[src/rtl/op_memory_scanner.sv]
// Scans the 128-entry operational memory through its gl read port once per next_screen
// pulse and streams the active square descriptors to the renderer over valid/ready.
module op_memory_scanner #(
   parameter int ADDR_W     = 7,
   parameter int DATA_W     = 11,
   parameter int DEPTH      = 128,
   parameter int ACTIVE_BIT = 10
) (
   input  logic              i_clk,
   input  logic              i_rst_n,
   input  logic              i_next_screen,
   output logic [ADDR_W-1:0] o_address_read_gl,
   input  logic [DATA_W-1:0] i_data_read_gl,
   output logic              o_new_state,
   output logic              o_sq_valid,
   input  logic              i_sq_ready,
   output logic [DATA_W-1:0] o_sq_data,
   output logic [ADDR_W-1:0] o_sq_index,
   output logic              o_busy,
   output logic              o_frame_done,
   output logic [ADDR_W:0]   o_sq_count,
   output logic              o_overrun
);

   typedef enum logic [1:0] {S_IDLE, S_ARM, S_SCAN, S_DRAIN} state_t;

   state_t            r_state;
   logic [ADDR_W-1:0] r_ia;
   logic [ADDR_W-1:0] r_pipe_idx;
   logic              r_in_flight;
   logic [DATA_W-1:0] r_fifo_data [2];
   logic [ADDR_W-1:0] r_fifo_idx  [2];
   logic              r_rd_ptr;
   logic              r_wr_ptr;
   logic [1:0]        r_fifo_cnt;
   logic [ADDR_W:0]   r_run_cnt;
   logic [ADDR_W:0]   r_sq_count;
   logic              r_busy;
   logic              r_new_state;
   logic              r_frame_done;
   logic              r_overrun;
   logic              r_post_rst;

   logic       w_push;
   logic       w_pop;
   logic [1:0] w_cnt_next;
   logic [1:0] w_credit;
   logic       w_issue;
   logic       w_last;

   assign w_push     = r_in_flight & i_data_read_gl[ACTIVE_BIT];
   assign w_pop      = (r_fifo_cnt != 2'd0) & i_sq_ready;
   assign w_cnt_next = r_fifo_cnt + 2'(w_push) - 2'(w_pop);
   // Credit counts the entry leaving this cycle as free, so a streaming renderer sees one
   // issue per clock while the 2-deep FIFO can never be overfilled when it stalls.
   assign w_credit   = r_fifo_cnt - 2'(w_pop) + 2'(r_in_flight);
   assign w_issue    = (r_state == S_SCAN) && (w_credit < 2'd2);
   assign w_last     = (r_ia == ADDR_W'(DEPTH - 1));

   always_ff @(posedge i_clk or negedge i_rst_n) begin
      if (!i_rst_n) begin
         r_state      <= S_IDLE;
         r_ia         <= '0;
         r_pipe_idx   <= '0;
         r_in_flight  <= 1'b0;
         r_rd_ptr     <= 1'b0;
         r_wr_ptr     <= 1'b0;
         r_fifo_cnt   <= 2'd0;
         r_run_cnt    <= '0;
         r_sq_count   <= '0;
         r_busy       <= 1'b0;
         r_new_state  <= 1'b0;
         r_frame_done <= 1'b0;
         r_overrun    <= 1'b0;
         r_post_rst   <= 1'b0;
         for (int k = 0; k < 2; k++) begin
            r_fifo_data[k] <= '0;
            r_fifo_idx[k]  <= '0;
         end
      end else begin
         r_new_state  <= 1'b0;
         r_frame_done <= 1'b0;
         // First clock after reset hands the read port back to the editor.
         if (!r_post_rst) begin
            r_post_rst  <= 1'b1;
            r_new_state <= 1'b1;
         end
         if (i_next_screen && r_state != S_IDLE)
            r_overrun <= 1'b1;

         if (w_push) begin
            r_fifo_data[r_wr_ptr] <= i_data_read_gl;
            r_fifo_idx[r_wr_ptr]  <= r_pipe_idx;
            r_wr_ptr              <= ~r_wr_ptr;
            r_run_cnt             <= r_run_cnt + (ADDR_W+1)'(1);
         end
         if (w_pop)
            r_rd_ptr <= ~r_rd_ptr;
         r_fifo_cnt  <= w_cnt_next;
         r_in_flight <= w_issue;
         if (w_issue)
            r_pipe_idx <= r_ia;

         case (r_state)
            S_IDLE: begin
               if (i_next_screen) begin
                  r_state   <= S_ARM;
                  r_busy    <= 1'b1;
                  r_ia      <= '0;
                  r_run_cnt <= '0;
               end
            end
            S_ARM: r_state <= S_SCAN;
            S_SCAN: begin
               if (w_issue) begin
                  if (w_last) r_state <= S_DRAIN;
                  else        r_ia    <= r_ia + ADDR_W'(1);
               end
            end
            S_DRAIN: begin
               if (!r_in_flight && w_cnt_next == 2'd0) begin
                  r_state      <= S_IDLE;
                  r_busy       <= 1'b0;
                  r_new_state  <= 1'b1;
                  r_frame_done <= 1'b1;
                  r_sq_count   <= r_run_cnt;
               end
            end
            default: r_state <= S_IDLE;
         endcase
      end
   end

   assign o_address_read_gl = r_ia;
   assign o_new_state       = r_new_state;
   assign o_sq_valid        = (r_fifo_cnt != 2'd0);
   assign o_sq_data         = r_fifo_data[r_rd_ptr];
   assign o_sq_index        = r_fifo_idx[r_rd_ptr];
   assign o_busy            = r_busy;
   assign o_frame_done      = r_frame_done;
   assign o_sq_count        = r_sq_count;
   assign o_overrun         = r_overrun;

endmodule

[config.mk]
export PLATFORM = ihp-sg13g2
export DESIGN_NAME = op_memory_scanner
export DESIGN_NICKNAME = d
export VERILOG_FILES = /design/src/rtl/op_memory_scanner.sv
export SDC_FILE = /design/constraint.sdc
export NUM_CORES = 1
export LEC_CHECK = 0
export ABC_AREA = 1
export BUFFER_PORTS_ARGS = -buffer_cell sg13g2_buf_1
export CAP_MARGIN = 20
export CORE_ASPECT_RATIO = 0.8
export CORE_MARGIN = 24
export CORE_UTILIZATION = 46
export DETAILED_ROUTE_END_ITERATION = 6
export GPL_TIMING_DRIVEN = 0
export PLACE_DENSITY = 0.68
export SYNTH_ARGS = -nofsm -noshare
export SYNTH_HDL_FRONTEND = slang
export SYNTH_SLANG_ARGS = --single-unit
export TNS_END_PERCENT = 20
[constraint.sdc]
create_clock -name i_clk -period 1.5 [get_ports i_clk]
set_clock_uncertainty 0.2 [all_clocks]
set_input_delay 0.225 -clock i_clk [delete_from_list [all_inputs] [get_ports i_clk]]
set_output_delay 0.225 -clock i_clk [all_outputs]
set_load 0.05 [all_outputs]
==> impl_metrics.yaml <==
logic_synthesis:
  yosys.area_share.simple_pct: 17.90
  synth_top_area_share_pct: 60.41
  ys_types: 24
  ys_ff_latch: 78
  yosys_warnings: 1
  synth_compound_area_share_pct: 9.380
  ys_seq_area_share_pct: 60.41
  synth_top_area_cell: "dfrbpq_1"
  netlist_instances: 367
  syn_nets: 382
  synth_mux_area_share_pct: 4.877
  synth_comb_area_leader: "simple AND/OR/NAND/NOR gates"
  avgSynthCellArea_um2: 17.23
  synth_xor_area_share_pct: 0.6885
  synthesis.area_um2: 6325
  synth_area_leaders: "dfrbpq_1 60%, o21ai_1 7.7%, nand2_1 7.6%, mux2_1 4.9%, inv_1 4.3%"
route:
  num_vias: 2833
  highest_layer: "Metal4"
  ant_nets: 0
  metal4_length_um: 265
  wl_per_cell_um: 23.91
  vias_per_cell: 5.700
  firstDrtPassIters: 4
  drtIter0Drc: 127
  dr_wl_metal3_um: 5597
  wirelength_um: 11880
  drc_errors: 0
  wirelength_metal2_um: 6022
place:
  dp_cells: 445
  dp_hpwl_um: 8445
  gp_congestion: 0.4896
  port_buffers: 52
clock_network:
  clkLatencyLatePin_ns: 0.33
  numCtsBuffers: 17
  tritoncts: "built"
  htree_levels: 4
  ctsLongestPathBuffers: 2
  clock-sinks: 78
  clock-root-buffer: "buf_4"
  clk_pin_slew_ns: 0.03
critical_path:
  crit_chain: "nor2_2 > nor2b_2 > nand2_2 > a21oi_1 > nand2_1 > nand2_2 > nand2_2 > nor2_2 > buf_8 > buf_8 > buf_4 > a21oi_1"
  cp.depth: 12
  slowest_delay_ns: 0.22
  reg2reg_from: "r_fifo_cnt[0]$_DFF_PN0_"
  cp-endpoint: "o_sq_count[7]$_DFFE_PN0P_"
  regToRegSetupSlack_ns: -0.03
  crit_path_start: "r_fifo_cnt[0]$_DFF_PN0_"
  path_delay_family: "simple AND/OR/NAND/NOR gates"
  worst-path-max-fanout: 8
  path_buf_inv: 3
  path_class: "flop to flop"
  slowest_stage: "dfrbpq_2"
  critPathArrivalTime_ns: 1.54
  r2r_end: "o_sq_count[7]$_DFFE_PN0P_"
  worstSetupStartpointType: "flop"
  reg2reg_depth: 12
  path_common_cell: "nand2_2"
  critPathRequiredTime_ns: 1.51
  end_kind: "flop"
sta:
  min_period_ns: 1.529
  max_freq_mhz: 653.9
  drv_fanout: 1
  fin_ws_ns: -0.02934
  rsz0062_at_grt: "yes"
  maxSlewViolCount: 0
  relSlewSlack_pct: 90.27
  worst_pin_slew_ns: 0.2440
  setup_viol: 8
  finalCritPeriodShare_pct: 102.0
  hold_viol_final: 0
  holdWs_ns: 0.01368
cells_and_area:
  fill_cells: 726
  drive_above_1_share_pct: 16.90
  diodes: 0
  multiInputGateArea_um2: 2130
  stdcell_count: 497
  final_util_pct: 58.78
  syn2layout_area_growth_pct: 24.30
  fin_nets: 512
  regArea_um2: 3832
global_route:
  grt_max_degree: 17
  antenna_found_initial: 0
  grt_use_total_pct: 5.856
  grt_pass1_wl_um: 18280
  grt_overflow: 0
  grt_pass1_vias: 2938
floorplan:
  start_util_pct: 47.29
  dieArea_um2: 27380
  die_h_um: 152.9
  n_tap_cell: 0
  dieWidth_um: 179.1
  core.rowCount: 27
  io_pins: 53
  core_area_um2: 13370
power_and_ir_drop:
  pwr_density_cell_nw_per_um2: 1067
  ir_drop_v: 0.01478
  p_leak_nw: 391.4
outcome:
  outcome: "finished, violations left"
  violations: "max-fanout violations, negative setup slack"
run:
  maxCapViolations: 0
hold_path:
  hold_class: "input pin to flop"
[synthesized netlist by cell type, drive strengths merged]
| master | number |
|---|---|
| a21o | 1 |
| a21oi | 10 |
| and2 | 1 |
| buf | 13 |
| dfrbpq | 78 |
| inv | 52 |
| mux2 | 17 |
| nand2 | 78 |
| nand2b | 4 |
| nand3 | 6 |
| nand4 | 2 |
| nor2 | 29 |
| nor2b | 2 |
| nor3 | 16 |
| o21ai | 54 |
| tiehi | 1 |
| xnor2 | 2 |
| xor2 | 1 |
[registers in the layout, indices dropped and copies added, names as in the netlist]
name and flops:
o_busy 1, r_pipe_idx 7, r_state 2, r_fifo_idx 14
r_post_rst 1, o_frame_done 1, r_run_cnt 8, r_rd_ptr 1
o_new_state 1, r_in_flight 1, r_fifo_cnt 2, o_overrun 1
r_wr_ptr 1, o_address_read_gl 7, o_sq_count 8, r_fifo_data 22
[worst register-to-register path, stage by stage, from the launching register on]
cell and delay [ns]:
dfrbpq_2 0.22, nor2_2 0.05, nor2b_2 0.07, nand2_2 0.11, a21oi_1 0.13, nand2_1 0.10
nand2_2 0.05, nand2_2 0.06, nor2_2 0.08, buf_8 0.10, buf_8 0.07, buf_4 0.10
a21oi_1 0.07
[metrics by stage]
step / instance area [um2] / setup TNS [ns] / setup slack (ns) / total power, mW
floorplan: 6325 / 0 / 0.01580 / 6.053
global placement: 6702 / -79.06 / -1.021 / 6.630
detailed placement: 6891 / -4.501 / -0.4129 / 6.738
CTS: 7613 / -0.008387 / -0.008387 / 8.265
global route: 7862 / -1.034 / -0.1101 / 8.806
finish: 7862 / -0.1665 / -0.02934 / 8.385
[metal layers]
metal,GRT usage (%),vias to the layer above
Metal5,0,-
Metal4,0,0
Metal1,-,1497
Metal3,10.19,52
Metal2,13.53,1284
[worst min path at each step]
stage / slack, ns / startpoint / end / cells past startpoint
4_1_cts: 0.006 / i_data_read_gl[10] / r_run_cnt[0]$_DFF_PN0_ / 5
3_5_place_dp: 0.04 / r_post_rst$_DFF_PN0_ / o_new_state$_DFF_PN0_ / 1
2_1_floorplan: 0.03 / r_post_rst$_DFF_PN0_ / o_new_state$_DFF_PN0_ / 1
3_3_place_gp: 0.03 / r_post_rst$_DFF_PN0_ / o_new_state$_DFF_PN0_ / 1
5_1_grt: 0.006 / i_data_read_gl[10] / r_run_cnt[0]$_DFF_PN0_ / 5
6_report: 0.01 / i_data_read_gl[10] / r_run_cnt[0]$_DFF_PN0_ / 5
[layout by cell type (no fill, tap or decap)]
cell and instances:
buf_1 88, dfrbpq_1 72, nand2_1 62, o21ai_1 54, inv_1 50, buf_8 22, nor2_1 19, mux2_1 17
nand2_2 16, nor3_1 14, buf_4 12, dlygate4sd3_1 11, nor2_2 10, a21oi_1 9, buf_2 8, nand3_1 6
dfrbpq_2 6, nand2b_1 4, inv_4 2, inv_2 2, nor2b_2 2, xnor2_1 2, nor3_2 2, nand4_1 2
a21oi_2 1, and2_2 1, xor2_1 1, a21o_1 1, tiehi 1
[cells by family after synthesis]
logic type	Yosys count
AND/OR/NAND/NOR	138
multiplexers	17
other	1
XOR/XNOR	3
flip-flops	78
buffers and inverters	65
AO/OA/AOI/OAI	65
[final cells by class]
class	count	share of cell area, %
plain buffers	11	1.546
clock buffers	17	4.985
clock inverters	2	0.1385
inverters	52	3.785
multi-input cells	223	27.09
flip-flops and latches	78	48.74
tie cells	1	0.09231
repair buffers	113	13.62
[power breakdown]
| group | internal (mW) | switching (mW) |
|---|---|---|
| Combinational | 1.10 | 1.80 |
| Clock | 0.806 | 0.523 |
| Sequential | 3.88 | 0.277 |
| Total | 5.79 | 2.60 |
[timing repair]
item,CTS,global route
hold endpoints to repair,21,0
resized for setup,36,28
endpoints found under the setup margin,31,37
hold buffers,11,0
setup buffers,4,20
cloned,0,0
pin swaps,4,9
No activity file was read; power rests on OpenSTA's default activity.
